This run uses the IHP SG13G2 PDK with a modified .lib file. The gates' delay, capacitance and power values were changed, so the results differ from those of the original IHP SG13G2. The other PDK files (.lef, .gds, wire RC) are unchanged.

### config.mk
export PLATFORM = ihp-sg13g2
export DESIGN_NAME = mem_responder
export DESIGN_NICKNAME = d
export VERILOG_FILES = /design/src/rtl/mem_responder_pkg.sv /design/src/rtl/mem_responder_mem_array_2r1w.sv /design/src/rtl/mem_responder.sv
export SDC_FILE = /design/constraint.sdc
export NUM_CORES = 2
export LEC_CHECK = 0
export BUFFER_PORTS_ARGS = -buffer_cell sg13g2_buf_2
export CORE_MARGIN = 25
export CORE_UTILIZATION = 60
export CTS_BUF_LIST = sg13g2_buf_4 sg13g2_buf_8
export DETAILED_ROUTE_END_ITERATION = 8
export LIB_FILES = /design/modified/sg13g2_stdcell_typ_1p20V_25C.lib
export PLACE_DENSITY_LB_ADDON = 0.3
export RECOVER_POWER = 100
export SKIP_LAST_GASP = 1
export SLEW_MARGIN = 15
export SYNTH_ARGS = -nofsm -noshare
export SYNTH_HDL_FRONTEND = slang
export SYNTH_HIERARCHICAL = 1
export SYNTH_SLANG_ARGS = --single-unit
### constraint.sdc
create_clock -name clk -period 3.4 [get_ports clk]
set_input_delay 0.68 -clock clk [delete_from_list [all_inputs] [get_ports clk]]
set_output_delay 0.68 -clock clk [all_outputs]
set_load 0.05 [all_outputs]
### src/rtl/mem_responder_pkg.sv
// Shared definitions for the memory responder: FSM state encoding and
// default fill / no-op values.
// Imported by mem_responder and its storage sub-module.
package mem_responder_pkg;

  // Power-up sequence: walk-clear the array, optionally stream a program in,
  // then run until the next reset.
  typedef enum logic [1:0] {
    ST_CLEAR = 2'd0,
    ST_LOAD  = 2'd1,
    ST_RUN   = 2'd2
  } state_e;

  localparam logic [7:0] DEF_INIT_VAL = 8'h00;
  localparam logic [7:0] DEF_NOP_VAL  = 8'h00;

endpackage

### src/rtl/mem_responder_mem_array_2r1w.sv
// Purpose: DEPTH x DATA_W storage with two combinational read ports and one
//   synchronous write port. Latency: reads 0 cycles, write visible next cycle.
// Backpressure: none; a write is performed on every edge with we_i=1.
// Ports: clk; we_i/waddr_i/wdata_i write port; raddr_a_i/rdata_a_o and
//   raddr_b_i/rdata_b_o read ports. No reset: contents are set by the owner.
module mem_array_2r1w #(
  parameter int ADDR_W = 8,
  parameter int DATA_W = 8,
  parameter int DEPTH  = 256
) (
  input  logic              clk,
  input  logic              we_i,
  input  logic [ADDR_W-1:0] waddr_i,
  input  logic [DATA_W-1:0] wdata_i,
  input  logic [ADDR_W-1:0] raddr_a_i,
  output logic [DATA_W-1:0] rdata_a_o,
  input  logic [ADDR_W-1:0] raddr_b_i,
  output logic [DATA_W-1:0] rdata_b_o
);

  logic [DATA_W-1:0] mem_q [DEPTH];

  always_ff @(posedge clk) begin
    if (we_i) begin
      mem_q[waddr_i] <= wdata_i;
    end
  end

  // Reads see the pre-edge contents, so a same-cycle write to the read
  // address returns old data.
  assign rdata_a_o = mem_q[raddr_a_i];
  assign rdata_b_o = mem_q[raddr_b_i];

endmodule

### src/rtl/mem_responder.sv
// Purpose: memory-side responder for a dual-port CPU memory; clears the array,
//   optionally loads a program byte stream, then serves fetch (A) and data (B).
// Latency: reads combinational; writes visible the cycle after the edge.
// Backpressure: load_ready is high only in LOAD; the stream stalls otherwise.
// Ports: clk/rst (sync, active-low); addr_a/instr_out fetch port;
//   addr_b/we_b/write_data_b/data_out_b data port; load_en/load_valid/
//   load_data/load_last/load_ready load stream; mem_ready, load_count status.
module mem_responder
  import mem_responder_pkg::*;
#(
  parameter int                ADDR_W   = 8,
  parameter int                DATA_W   = 8,
  parameter int                DEPTH    = 256,
  parameter logic [DATA_W-1:0] INIT_VAL = DATA_W'(DEF_INIT_VAL),
  parameter logic [DATA_W-1:0] NOP_VAL  = DATA_W'(DEF_NOP_VAL)
) (
  input  logic              clk,
  input  logic              rst,
  input  logic [ADDR_W-1:0] addr_a,
  output logic [DATA_W-1:0] instr_out,
  input  logic [ADDR_W-1:0] addr_b,
  input  logic              we_b,
  input  logic [DATA_W-1:0] write_data_b,
  output logic [DATA_W-1:0] data_out_b,
  input  logic              load_en,
  input  logic              load_valid,
  input  logic [DATA_W-1:0] load_data,
  input  logic              load_last,
  output logic              load_ready,
  output logic              mem_ready,
  output logic [ADDR_W:0]   load_count
);

  localparam logic [ADDR_W-1:0] LAST_ADDR = ADDR_W'(DEPTH - 1);

  state_e            state_q, state_d;
  logic [ADDR_W-1:0] ptr_q, ptr_d;
  logic [ADDR_W:0]   cnt_q, cnt_d;

  logic              wr_en;
  logic [ADDR_W-1:0] wr_addr;
  logic [DATA_W-1:0] wr_data;
  logic [DATA_W-1:0] rd_a, rd_b;

  // Next state plus the single write-port mux: the state alone decides who
  // owns the write port, so CLEAR/LOAD never contend with port B.
  always_comb begin
    state_d = state_q;
    ptr_d   = ptr_q;
    cnt_d   = cnt_q;
    wr_en   = 1'b0;
    wr_addr = ptr_q;
    wr_data = INIT_VAL;
    case (state_q)
      ST_CLEAR: begin
        wr_en = 1'b1;
        ptr_d = ptr_q + 1'b1;
        if (ptr_q == LAST_ADDR) begin
          state_d = load_en ? ST_LOAD : ST_RUN;
        end
      end
      ST_LOAD: begin
        if (load_valid) begin
          wr_en   = 1'b1;
          wr_data = load_data;
          ptr_d   = ptr_q + 1'b1;
          cnt_d   = cnt_q + 1'b1;
          // Filling the last word ends the load even without load_last.
          if (load_last || ptr_q == LAST_ADDR) begin
            state_d = ST_RUN;
          end
        end
      end
      ST_RUN: begin
        wr_en   = we_b;
        wr_addr = addr_b;
        wr_data = write_data_b;
      end
      default: begin
        state_d = ST_CLEAR;
        ptr_d   = '0;
      end
    endcase
  end

  always_ff @(posedge clk) begin
    if (!rst) begin
      state_q <= ST_CLEAR;
      ptr_q   <= '0;
      cnt_q   <= '0;
    end else begin
      state_q <= state_d;
      ptr_q   <= ptr_d;
      cnt_q   <= cnt_d;
    end
  end

  mem_array_2r1w #(
    .ADDR_W (ADDR_W),
    .DATA_W (DATA_W),
    .DEPTH  (DEPTH)
  ) u_mem (
    .clk       (clk),
    .we_i      (wr_en),
    .waddr_i   (wr_addr),
    .wdata_i   (wr_data),
    .raddr_a_i (addr_a),
    .rdata_a_o (rd_a),
    .raddr_b_i (addr_b),
    .rdata_b_o (rd_b)
  );

  assign mem_ready  = (state_q == ST_RUN);
  assign load_ready = (state_q == ST_LOAD);
  assign load_count = cnt_q;
  assign instr_out  = mem_ready ? rd_a : NOP_VAL;
  assign data_out_b = mem_ready ? rd_b : '0;

endmodule

### ihp-sg13g2_excerpts/config.mk
# From ihp-sg13g2/config.mk (excerpt)
# The design's config.mk overrides what is set with ?=.
export DONT_USE_CELLS += \
sg13g2_lgcp_1 \
sg13g2_sighold \
sg13g2_slgcp_1 \
sg13g2_dfrbp_2
export MIN_ROUTING_LAYER    ?= Metal2
export MAX_ROUTING_LAYER    ?= Metal5
### ihp-sg13g2_excerpts/tech.lef
# From ihp-sg13g2/lef/sg13g2_tech.lef (excerpt)
LAYER Metal2
  TYPE ROUTING ;
  DIRECTION VERTICAL ;
  PITCH 0.48 ;
  WIDTH 0.20 ;
END Metal2
LAYER Metal3
  TYPE ROUTING ;
  DIRECTION HORIZONTAL ;
  PITCH 0.42 ;
  WIDTH 0.20 ;
END Metal3
LAYER Metal4
  TYPE ROUTING ;
  DIRECTION VERTICAL ;
  PITCH 0.48 ;
  WIDTH 0.20 ;
END Metal4
LAYER Metal5
  TYPE ROUTING ;
  DIRECTION HORIZONTAL ;
  PITCH 0.42 ;
  WIDTH 0.20 ;
END Metal5
# From ihp-sg13g2/lef/sg13g2_stdcell.lef (excerpt)
SITE CoreSite
  CLASS CORE ;
  SIZE 0.48 BY 3.78 ;
END CoreSite
### ihp-sg13g2_excerpts/setRC.tcl
# From ihp-sg13g2/setRC.tcl (excerpt)
# kohm/um and pF/um, for estimates until the routed wires are extracted.
set_layer_rc -layer Metal2 -resistance 2.53519E-03 -capacitance 1.69121E-04
set_layer_rc -layer Metal3 -resistance 1.54329E-03 -capacitance 1.82832E-04
set_layer_rc -layer Metal4 -resistance 6.31424E-04 -capacitance 1.66454E-04
set_layer_rc -layer Metal5 -resistance 6.84051E-04 -capacitance 8.57431E-05
set_wire_rc -signal -resistance 2.07259E-03 -capacitance 1.73072E-04
set_wire_rc -clock -resistance 2.48603E-03 -capacitance 1.44812E-04
### ihp-sg13g2_excerpts/modified/cells.lib
/* modified .lib: these are not the original PDK's values */
/* Excerpt of the modified library that the flow read. It holds, for a selection of cell families,
   the type with the most total area after synthesis. It also covers part of the worst setup path
   after layout. Some of that path's arcs have their delay table, with only the index points near
   the path's slews and loads. Of an arc's conditions, only those that set its delay on the path are
   kept. Further tables are examples, with their first few index points only. Other cells,
   attributes and tables are omitted. */
/* /design/modified/sg13g2_stdcell_typ_1p20V_25C.lib (modified) */
library (sg13g2_stdcell_typ_1p20V_25C) {
  delay_model : table_lookup;
  capacitive_load_unit (1,pf);
  leakage_power_unit : "1pW";
  time_unit : "1ns";
  voltage_unit : "1V";
  input_threshold_pct_fall : 50;
  input_threshold_pct_rise : 50;
  nom_voltage : 1.2;
  output_threshold_pct_fall : 50;
  output_threshold_pct_rise : 50;
  slew_lower_threshold_pct_fall : 20;
  slew_lower_threshold_pct_rise : 20;
  slew_upper_threshold_pct_fall : 80;
  slew_upper_threshold_pct_rise : 80;
  power_lut_template (POWER_7x7ds1) {
    variable_1 : input_transition_time;
    variable_2 : total_output_net_capacitance;
  }
  lu_table_template (TIMING_DELAY_7x7ds1) {
    variable_1 : input_net_transition;
    variable_2 : total_output_net_capacitance;
  }
  power_lut_template (passive_POWER_7x1ds1) {
    variable_1 : input_transition_time;
  }
  cell (sg13g2_a221oi_1) {
    area : 14.5152;
    pin (Y) {
      direction : "output";
      function : "!((A1*A2)+(B1*B2)+C1)";
      timing () {
        related_pin : "B2";
        timing_sense : negative_unate;
        timing_type : combinational;
        when : "(A1 * !A2 * B1 * !C1)";
        cell_rise (TIMING_DELAY_7x7ds1) {
          index_1 ("0.0186, 0.0966");
          index_2 ("0.001, 0.0234");
          values ( \
            "0.168518, 0.481833", \
            "0.213939, 0.530016" \
          );
        }
      }
    }
    pin (A1) {
      direction : "input";
      capacitance : 0.00317421;
      rise_capacitance : 0.00314714;
      fall_capacitance : 0.00320128;
    }
    pin (A2) {
      direction : "input";
      capacitance : 0.00321264;
      rise_capacitance : 0.00326431;
      fall_capacitance : 0.00316098;
    }
    pin (B1) {
      direction : "input";
      capacitance : 0.00312925;
      rise_capacitance : 0.00312034;
      fall_capacitance : 0.00313815;
    }
    pin (B2) {
      direction : "input";
      capacitance : 0.00323203;
      rise_capacitance : 0.00330122;
      fall_capacitance : 0.00316286;
    }
    pin (C1) {
      direction : "input";
      capacitance : 0.00305581;
      rise_capacitance : 0.00313871;
      fall_capacitance : 0.00297292;
    }
  }
  cell (sg13g2_a22oi_1) {
    area : 10.8486;
    cell_leakage_power : 81.9304;
    pin (Y) {
      direction : "output";
      function : "!((A1*A2)+(B1*B2))";
    }
    pin (A1) {
      direction : "input";
      capacitance : 0.00332086;
      rise_capacitance : 0.00329621;
      fall_capacitance : 0.00334552;
    }
    pin (A2) {
      direction : "input";
      capacitance : 0.00331239;
      rise_capacitance : 0.00336735;
      fall_capacitance : 0.00325743;
    }
    pin (B1) {
      direction : "input";
      capacitance : 0.00325052;
      rise_capacitance : 0.0033973;
      fall_capacitance : 0.00310375;
    }
    pin (B2) {
      direction : "input";
      capacitance : 0.00322647;
      rise_capacitance : 0.00329431;
      fall_capacitance : 0.00315864;
    }
  }
  cell (sg13g2_and2_1) {
    area : 9.072;
    cell_leakage_power : 116.969;
    pin (X) {
      direction : "output";
      function : "(A*B)";
    }
    pin (A) {
      direction : "input";
      capacitance : 0.00226288;
      rise_capacitance : 0.00226449;
      fall_capacitance : 0.00226126;
    }
    pin (B) {
      direction : "input";
      capacitance : 0.00225715;
      rise_capacitance : 0.00230465;
      fall_capacitance : 0.00220964;
    }
  }
  cell (sg13g2_and2_2) {
    area : 10.8864;
    pin (X) {
      direction : "output";
      function : "(A*B)";
      timing () {
        related_pin : "A";
        timing_sense : positive_unate;
        timing_type : combinational;
        cell_rise (TIMING_DELAY_7x7ds1) {
          index_1 ("0.0186, 0.0966, 0.174");
          index_2 ("0.001, 0.0468, 0.078");
          values ( \
            "0.0861847, 0.167902, 0.214112", \
            "0.124364, 0.206966, 0.253174", \
            "0.15169, 0.236291, 0.282615" \
          );
        }
      }
    }
    pin (A) {
      direction : "input";
      capacitance : 0.00225939;
      rise_capacitance : 0.00226295;
      fall_capacitance : 0.00225582;
    }
    pin (B) {
      direction : "input";
      capacitance : 0.00227237;
      rise_capacitance : 0.00232415;
      fall_capacitance : 0.00222058;
    }
  }
  cell (sg13g2_buf_1) {
    area : 7.2576;
    pin (X) {
      direction : "output";
      function : "A";
      timing () {
        related_pin : "A";
        timing_sense : positive_unate;
        timing_type : combinational;
        cell_fall (TIMING_DELAY_7x7ds1) {
          index_1 ("0.0966, 0.174");
          index_2 ("0.001, 0.0234, 0.039");
          values ( \
            "0.0948842, 0.157771, 0.196564", \
            "0.117017, 0.181445, 0.220359" \
          );
        }
      }
    }
    pin (A) {
      direction : "input";
      capacitance : 0.00199178;
      rise_capacitance : 0.0020176;
      fall_capacitance : 0.00196596;
    }
  }
  cell (sg13g2_buf_8) {
    area : 23.5872;
    cell_leakage_power : 651.129;
    pin (X) {
      direction : "output";
      function : "A";
      timing () {
        related_pin : "A";
        timing_sense : positive_unate;
        timing_type : combinational;
        cell_fall (TIMING_DELAY_7x7ds1) {
          index_1 ("0.0186, 0.0966, 0.174, 0.3294, 0.6408, 1.263");
          index_2 ("0.001, 0.1872");
          values ( \
            "0.0699753, 0.142728", \
            "0.11122, 0.185316", \
            "0.13868, 0.215178", \
            "0.178348, 0.260272", \
            "0.232673, 0.325101", \
            "0.300617, 0.408618" \
          );
        }
      }
      internal_power () {
        related_pin : "A";
        rise_power (POWER_7x7ds1) {
          index_1 ("0.0186, 0.0966, 0.174");
          index_2 ("0.001, 0.1872");
          values ( \
            "0.0291557, 0.0324903", \
            "0.0285814, 0.0308888", \
            "0.0289403, 0.0304058" \
          );
        }
      }
    }
    pin (A) {
      direction : "input";
      capacitance : 0.00753789;
      rise_capacitance : 0.00766379;
      fall_capacitance : 0.00741199;
    }
  }
  cell (sg13g2_dfrbpq_1) {
    area : 48.9888;
    cell_leakage_power : 439.044;
    pin (Q) {
      direction : "output";
      function : "IQ";
      timing () {
        related_pin : "CLK";
        timing_sense : non_unate;
        timing_type : rising_edge;
        cell_rise (TIMING_DELAY_7x7ds1) {
          index_1 ("0.0186, 0.0966, 0.174");
          index_2 ("0.001, 0.0234, 0.039");
          values ( \
            "0.237594, 0.336765, 0.402605", \
            "0.294702, 0.394747, 0.460764", \
            "0.333719, 0.43358, 0.49958" \
          );
        }
      }
    }
    pin (CLK) {
      direction : "input";
      capacitance : 0.00282507;
      rise_capacitance : 0.00302874;
      fall_capacitance : 0.00258746;
      internal_power () {
        rise_power (passive_POWER_7x1ds1) {
          index_1 ("0.0186, 0.0966");
          values ( \
            "0.0086165, 0.00831519" \
          );
        }
      }
    }
    pin (D) {
      direction : "input";
      capacitance : 0.00144801;
      rise_capacitance : 0.00143772;
      fall_capacitance : 0.00145831;
    }
    pin (RESET_B) {
      direction : "input";
      capacitance : 0.00518839;
      rise_capacitance : 0.00519852;
      fall_capacitance : 0.00517995;
    }
    ff (IQ,IQN) {
      clear : "RESET_B'";
      clocked_on : "CLK";
      next_state : "D";
    }
  }
  cell (sg13g2_inv_1) {
    area : 5.4432;
    cell_leakage_power : 33.3917;
    pin (Y) {
      direction : "output";
      function : "!(A)";
      timing () {
        related_pin : "A";
        timing_sense : negative_unate;
        timing_type : combinational;
        cell_rise (TIMING_DELAY_7x7ds1) {
          index_1 ("0.0186, 0.0966");
          index_2 ("0.001, 0.0234");
          values ( \
            "0.0357826, 0.147721", \
            "0.0693101, 0.221639" \
          );
        }
      }
    }
    pin (A) {
      direction : "input";
      capacitance : 0.00260938;
      rise_capacitance : 0.00265647;
      fall_capacitance : 0.0025623;
    }
  }
  cell (sg13g2_mux2_1) {
    area : 18.144;
    cell_leakage_power : 110.853;
    pin (X) {
      direction : "output";
      function : "(!S*A0)+(S*A1)";
      timing () {
        related_pin : "A0";
        timing_sense : positive_unate;
        timing_type : combinational;
        cell_rise (TIMING_DELAY_7x7ds1) {
          index_1 ("0.0186, 0.0966");
          index_2 ("0.001, 0.0234");
          values ( \
            "0.129086, 0.244473", \
            "0.187112, 0.303043" \
          );
        }
      }
      internal_power () {
        related_pin : "S";
        rise_power (POWER_7x7ds1) {
          index_1 ("0.0186, 0.0966, 0.174");
          index_2 ("0.001, 0.0234");
          values ( \
            "0.00735218, 0.00766047", \
            "0.0072782, 0.00757085", \
            "0.00725293, 0.00748823" \
          );
        }
      }
    }
    pin (A0) {
      direction : "input";
      capacitance : 0.00275274;
      rise_capacitance : 0.00279478;
      fall_capacitance : 0.0027107;
    }
    pin (A1) {
      direction : "input";
      capacitance : 0.00285576;
      rise_capacitance : 0.00289763;
      fall_capacitance : 0.0028139;
    }
    pin (S) {
      direction : "input";
      capacitance : 0.00499981;
      rise_capacitance : 0.00504562;
      fall_capacitance : 0.00495399;
    }
  }
  cell (sg13g2_nand2b_1) {
    area : 9.072;
    cell_leakage_power : 60.4505;
    pin (Y) {
      direction : "output";
      function : "!(!A_N*B)";
    }
    pin (A_N) {
      direction : "input";
      capacitance : 0.0017489;
      rise_capacitance : 0.00177224;
      fall_capacitance : 0.00172556;
    }
    pin (B) {
      direction : "input";
      capacitance : 0.00235979;
      rise_capacitance : 0.00245209;
      fall_capacitance : 0.00226749;
    }
  }
  cell (sg13g2_nand4_1) {
    area : 10.8864;
    pin (Y) {
      direction : "output";
      function : "!(A*B*C*D)";
      timing () {
        related_pin : "C";
        timing_sense : negative_unate;
        timing_type : combinational;
        cell_fall (TIMING_DELAY_7x7ds1) {
          index_1 ("0.174, 0.3294");
          index_2 ("0.0234, 0.039");
          values ( \
            "0.353882, 0.49357", \
            "0.40679, 0.550938" \
          );
        }
      }
    }
    pin (A) {
      direction : "input";
      capacitance : 0.0022394;
      rise_capacitance : 0.00226393;
      fall_capacitance : 0.00221487;
    }
    pin (B) {
      direction : "input";
      capacitance : 0.00234807;
      rise_capacitance : 0.00242344;
      fall_capacitance : 0.00227268;
    }
    pin (C) {
      direction : "input";
      capacitance : 0.00236267;
      rise_capacitance : 0.00244797;
      fall_capacitance : 0.00227738;
    }
    pin (D) {
      direction : "input";
      capacitance : 0.00233949;
      rise_capacitance : 0.00243459;
      fall_capacitance : 0.00224439;
    }
  }
  cell (sg13g2_nor2_1) {
    area : 7.2576;
    cell_leakage_power : 40.6325;
    pin (Y) {
      direction : "output";
      function : "!(A+B)";
    }
    pin (A) {
      direction : "input";
      capacitance : 0.00343597;
      rise_capacitance : 0.00340376;
      fall_capacitance : 0.00346817;
    }
    pin (B) {
      direction : "input";
      capacitance : 0.00329854;
      rise_capacitance : 0.00338183;
      fall_capacitance : 0.00321523;
    }
  }
  cell (sg13g2_nor2b_1) {
    area : 9.072;
    pin (Y) {
      direction : "output";
      function : "!(A+!B_N)";
      timing () {
        related_pin : "B_N";
        timing_sense : positive_unate;
        timing_type : combinational;
        cell_fall (TIMING_DELAY_7x7ds1) {
          index_1 ("0.0186, 0.0966");
          index_2 ("0.001, 0.0234");
          values ( \
            "0.063643, 0.121953", \
            "0.0997097, 0.159295" \
          );
        }
      }
    }
    pin (A) {
      direction : "input";
      capacitance : 0.00330353;
      rise_capacitance : 0.00338704;
      fall_capacitance : 0.00322003;
    }
    pin (B_N) {
      direction : "input";
      capacitance : 0.0025605;
      rise_capacitance : 0.00259463;
      fall_capacitance : 0.00252639;
    }
  }
  cell (sg13g2_o21ai_1) {
    area : 9.072;
    cell_leakage_power : 84.8488;
    pin (Y) {
      direction : "output";
      function : "!((A1+A2)*B1)";
      timing () {
        related_pin : "A2";
        timing_sense : negative_unate;
        timing_type : combinational;
        cell_rise (TIMING_DELAY_7x7ds1) {
          index_1 ("0.0186, 0.0966, 0.174");
          index_2 ("0.001, 0.0234, 0.039");
          values ( \
            "0.0602383, 0.222855, 0.333448", \
            "0.0905343, 0.259552, 0.370507", \
            "0.111798, 0.295399, 0.406806" \
          );
        }
      }
    }
    pin (A1) {
      direction : "input";
      capacitance : 0.00289953;
      rise_capacitance : 0.00297919;
      fall_capacitance : 0.00281987;
    }
    pin (A2) {
      direction : "input";
      capacitance : 0.00287292;
      rise_capacitance : 0.00303368;
      fall_capacitance : 0.00271215;
    }
    pin (B1) {
      direction : "input";
      capacitance : 0.00276028;
      rise_capacitance : 0.00283767;
      fall_capacitance : 0.00268289;
    }
  }
  cell (sg13g2_or2_1) {
    area : 9.072;
    cell_leakage_power : 91.916;
    pin (X) {
      direction : "output";
      function : "(A+B)";
      timing () {
        related_pin : "A";
        timing_sense : positive_unate;
        timing_type : combinational;
        cell_rise (TIMING_DELAY_7x7ds1) {
          index_1 ("0.0186, 0.0966, 0.174");
          index_2 ("0.001, 0.0234");
          values ( \
            "0.071022, 0.15415", \
            "0.117848, 0.201635", \
            "0.148046, 0.232929" \
          );
        }
      }
    }
    pin (A) {
      direction : "input";
      capacitance : 0.00234531;
      rise_capacitance : 0.00233634;
      fall_capacitance : 0.00235428;
    }
    pin (B) {
      direction : "input";
      capacitance : 0.00218226;
      rise_capacitance : 0.00223151;
      fall_capacitance : 0.00213301;
    }
  }
  cell (sg13g2_tiehi) {
    area : 7.2576;
    cell_leakage_power : 28.4524;
    pin (L_HI) {
      direction : "output";
      function : "1";
    }
  }
  cell (sg13g2_xnor2_1) {
    area : 14.5152;
    cell_leakage_power : 107.122;
    pin (Y) {
      direction : "output";
      function : "!(A^B)";
      timing () {
        related_pin : "A";
        timing_sense : non_unate;
        timing_type : combinational;
        cell_rise (TIMING_DELAY_7x7ds1) {
          index_1 ("0.0186, 0.0966, 0.174");
          index_2 ("0.001, 0.0234, 0.039");
          values ( \
            "0.0783304, 0.268438, 0.39794", \
            "0.11799, 0.31476, 0.444786", \
            "0.142628, 0.354768, 0.485918" \
          );
        }
      }
    }
    pin (A) {
      direction : "input";
      capacitance : 0.00494718;
      rise_capacitance : 0.00497638;
      fall_capacitance : 0.00491797;
    }
    pin (B) {
      direction : "input";
      capacitance : 0.00447771;
      rise_capacitance : 0.00449646;
      fall_capacitance : 0.00445897;
    }
  }
}
(results with the modified .lib)
## Use of the excerpt's cells after synthesis

Cells by type:

| cell type | count | total area (um^2) |
|---|---|---|
| dfrbpq_1 | 2,067 | 101,259.8 |
| mux2_1 | 2,171 | 39,390.6 |
| buf_8 | 203 | 4,788.2 |
| buf_1 | 349 | 2,532.9 |
| nor2_1 | 341 | 2,474.8 |
| a22oi_1 | 207 | 2,245.7 |
| o21ai_1 | 247 | 2,240.8 |
| nand2b_1 | 209 | 1,896.0 |
| a221oi_1 | 82 | 1,190.2 |
| nor2b_1 | 65 | 589.7 |
| and2_1 | 58 | 526.2 |
| nand4_1 | 43 | 468.1 |
| or2_1 | 22 | 199.6 |
| inv_1 | 33 | 179.6 |
| xnor2_1 | 11 | 159.7 |
| tiehi | 2 | 14.5 |
| types not in the excerpt (22) | 2,060 | 49,453.3 |
| all cells | 8,170 | 209,609.8 |

## Worst setup path after layout, arc by arc

Extracted parasitics: loads include the wires, and delays are computed at the effective capacitance, not at the whole load.

| launch | value |
|---|---|
| path type | input-to-output |
| input arrival | 0.6800 ns |

Arc by arc:

| cell type | timing arc | edges | wire delay to the input (ns) | input transition (ns) | load capacitance (pF) | arc delay (ns) | arrival at the output (ns) |
|---|---|---|---|---|---|---|---|
| buf_2 | A to X | fall to fall | 0.0001 | 0.0001 | 0.0446 | 0.1216 | 0.8016 |
| buf_8 | A to X | fall to fall | 0.0022 | 0.0895 | 0.0795 | 0.1363 | 0.9401 |
| buf_2 | A to X | fall to fall | 0.0017 | 0.0515 | 0.0718 | 0.1836 | 1.1254 |
| buf_1 | A to X | fall to fall | 0.0025 | 0.1314 | 0.0035 | 0.1120 | 1.2398 |
| nor2b_1 | B_N to Y | fall to fall | 0.0000 | 0.0278 | 0.0166 | 0.1086 | 1.3485 |
| buf_8 | A to X | fall to fall | 0.0002 | 0.0678 | 0.0821 | 0.1249 | 1.4736 |
| buf_2 | A to X | fall to fall | 0.0065 | 0.0537 | 0.0216 | 0.1166 | 1.5967 |
| a22oi_1 | B1 to Y | fall to rise | 0.0006 | 0.0505 | 0.0080 | 0.1750 | 1.7723 |
| a21oi_2 | A1 to Y | rise to fall | 0.0001 | 0.1665 | 0.0154 | 0.1879 | 1.9602 |
| o21ai_1 | A2 to Y | fall to rise | 0.0003 | 0.1312 | 0.0142 | 0.2035 | 2.1641 |
| nand4_1 | C to Y | rise to fall | 0.0004 | 0.1839 | 0.0308 | 0.4227 | 2.5872 |
| buf_8 | A to X | fall to fall | 0.0012 | 0.4070 | 0.0439 | 0.2108 | 2.7992 |
| a221oi_1 | B2 to Y | fall to rise | 0.0027 | 0.0518 | 0.0134 | 0.3614 | 3.1632 |
| buf_2 | A to X | rise to rise | 0.0003 | 0.3619 | 0.0057 | 0.1840 | 3.3475 |
| and2_2 | A to X | rise to rise | 0.0001 | 0.0429 | 0.0129 | 0.1193 | 3.4669 |
| buf_8 | A to X | rise to rise | 0.0002 | 0.0490 | 0.0528 | 0.1007 | 3.5678 |

| at the end point | value |
|---|---|
| data arrival time | 3.5685 ns |
| required time | 2.7200 ns |
| path slack | -0.8485 ns |

(results with the modified .lib)
==> results.md <==
* Outcome: finished, violations left
* Failing checks: fanout limit, setup timing
* Worst setup margin at -0.849 ns
* Initial Utilization at 0.606
* Wire per inst at 50.5 microns
* Fin. max-slew vios at 0
* # port buffers at 64
* Pleak at 4.66 uW
* H-tree depth at 6
* Antenna violations before repair at 4
* Layout Nets at 12000
* Cell variety after synth at 38
* Startpoint types: input port
* Avg Inst Size Synth at 25.7 sq um
* Die area at 0.411 sq mm
* CTS max path bufs at 4
* Fin Setup TNS at -53.55 ns
* WL final at 606000 microns
* Ys Warns at 4
* Max frequency at 235 MHz
* Post-route DRC violation count at 0
* Syn Std Cell Area at 0.210 sq mm
* Worst-path clk slew at 0.04 ns
* Overflow after GRT at 0
* Io pins at 65
* HPWL after detailed placement at 474000 microns
* Min Tclk post-route at 4.25 ns
* Tcrit/Tclk final at 1.25
* DRT Pass-1 Iters at 5
* Worst EP arrival at 3.57 ns
* Final setup fails at 571
* Layout area overhead at 20.4%
* Sequential share of the synthesized area at 0.483
* DR iter-0 viols at 8480
* RSZ-0062 raised after global routing: yes
* Cells after Synth at 8170
* Most frequent cells in the layout: 2165 x mux2_1, 2067 x tiehi, 2055 x dfrbpq_1
* CTS tree: done
* Core area at 0.346 sq mm
* Largest net degree at the start of global routing at 17
* Clock skew after layout at 0.0237 ns
* Crit path kind: input port to output pin
* Share of cells above drive strength 1 at 0.161
* First-pass GRT wire length at 822000 microns
* Vias in the first global route at 85700
* CTS Buf Count at 341
* CTS Root Cell: buf_8
* Antenna-violating nets left at 0
* Final core utilization at 0.729
* CP Capture Type: output pin
* CTS sink cnt at 2067
* Peak supply drop at 3.92 mV
* Crit path required time at 2.72 ns
* Chip height at 641 microns
* Most common cell after layout, fill and taps aside: mux2_1
* Routed vias at 86800
* Vias per inst at 7.24
* Gr usage total at 0.181
* Worst-Skew Late Latency at 0.61 ns
* Die X-Extent at 641 microns
* Synth Flop Type: dfrbpq_1
* FP Rows at 155
* Slew HR at 0.758
* Cts hold-fix bufs at 0
* Yosys reg bits at 2067
* Endpoints failing hold at 0
* GPL Wtd Cong at 0.681
* Max-fanout violation count at 2
* Hold/Removal Path Class: input port to register
* Worst-margin pin slew at 0.608 ns
* Hold slack at 0.283 ns
* Crit Path Max Fanout at 8
* PD cells at 166 mW/mm^2
* Max-Cap Viols at 0
* N_taps at 0
[path summary, 6_finish.rpt]
| path | startpoint | to | slack [ns] | cells after the start |
|---|---|---|---|---|
| hold / removal | rst | ptr_q[1] | 0.28 | 2 |
| hold reg to reg | ptr_q[7] | ptr_q[7] | 0.49 | 2 |
| setup / recovery | addr_a[3] | instr_out[1] | -0.85 | 16 |
| setup reg to reg | state_q[1] | u_mem/mem_q[186][7] | -0.24 | 11 |
[cell usage after synthesis, types with 58 or more instances]
cell,number,area share
mux2_1,2171,0.19
dfrbpq_1,2067,0.48
mux4_1,997,0.18
buf_1,349,0.012
buf_2,344,0.015
nor2_1,341,0.012
o21ai_1,247,0.011
nand2_1,231,0.0080
nand2b_1,209,0.0090
a22oi_1,207,0.011
buf_8,203,0.023
buf_4,118,0.0082
a21oi_1,113,0.0049
a221oi_1,82,0.0057
nand3_1,66,0.0029
nor2b_1,65,0.0028
and2_1,58,0.0025
[registers in the layout, indices dropped and copies added (netlist names)]
signal       count
u_mem/mem_q   2048
ptr_q            8
state_q          2
load_count       9
[what timing repair did]
item                                    CTS  global route
setup buffers                            60            49
gates resized for setup                 389           193
endpoints found under the setup margin   16            47
pin swaps                               132           121
[power by group]
group | internal (uW) | switching, uW
clock network | 6100 | 6510
logic | 1740 | 1920
registers | 25700 | 25.2
total | 33500 | 8450
[cell type report]
cell class,instances,area [sq um]
clock buffer,359,8410
antenna,8,43.5
multi-input combinational,5015,94900
timing repair buffer,2442,32400
inverter,38,236
fill,13400,93600
sequential,2067,101000
tie,2067,15000
clock inverter,3,25.4
[cell families (layout without fill, tap and decap cells)]
logic type	Yosys count	after routing	share of synthesized area
AO/OA/AOI/OAI	666	666	0.0330
XOR/XNOR	16	16	0.00111
buffers and inverters	1086	2842	0.0664
flip-flops	2067	2067	0.483
multiplexers	3168	3168	0.369
other	2	2075	0.0000692
AND/OR/NAND/NOR	1165	1165	0.0472
[through the flow]
stage / instances / worst slack, ns / total power (uW) / cell area, sq um
final: 12000 / -0.849 / 42000 / 252000
after global routing: 12000 / -0.905 / 42700 / 252000
after CTS: 11900 / -0.897 / 41500 / 252000
after detailed placement: 11500 / -1.31 / 29300 / 240000
after global placement: 11500 / -1.33 / 29200 / 240000
after floorplan: 10200 / 0.259 / 28200 / 225000
[layer usage]
layer | track usage | routed length (microns)
Metal4 | 0.0334 | 62000
Metal2 | 0.407 | 270000
Metal3 | 0.290 | 265000
Metal5 | 0.00719 | 9180
[critical path, cell delays in order]
cell and delay (ns):
buf_2 0.12, buf_8 0.14, buf_2 0.18, buf_1 0.11, nor2b_1 0.11, buf_8 0.12
buf_2 0.12, a22oi_1 0.17, a21oi_2 0.19, o21ai_1 0.20, nand4_1 0.42, buf_8 0.21
a221oi_1 0.36, buf_2 0.18, and2_2 0.12, buf_8 0.10
(Power assumes the default switching activity.)
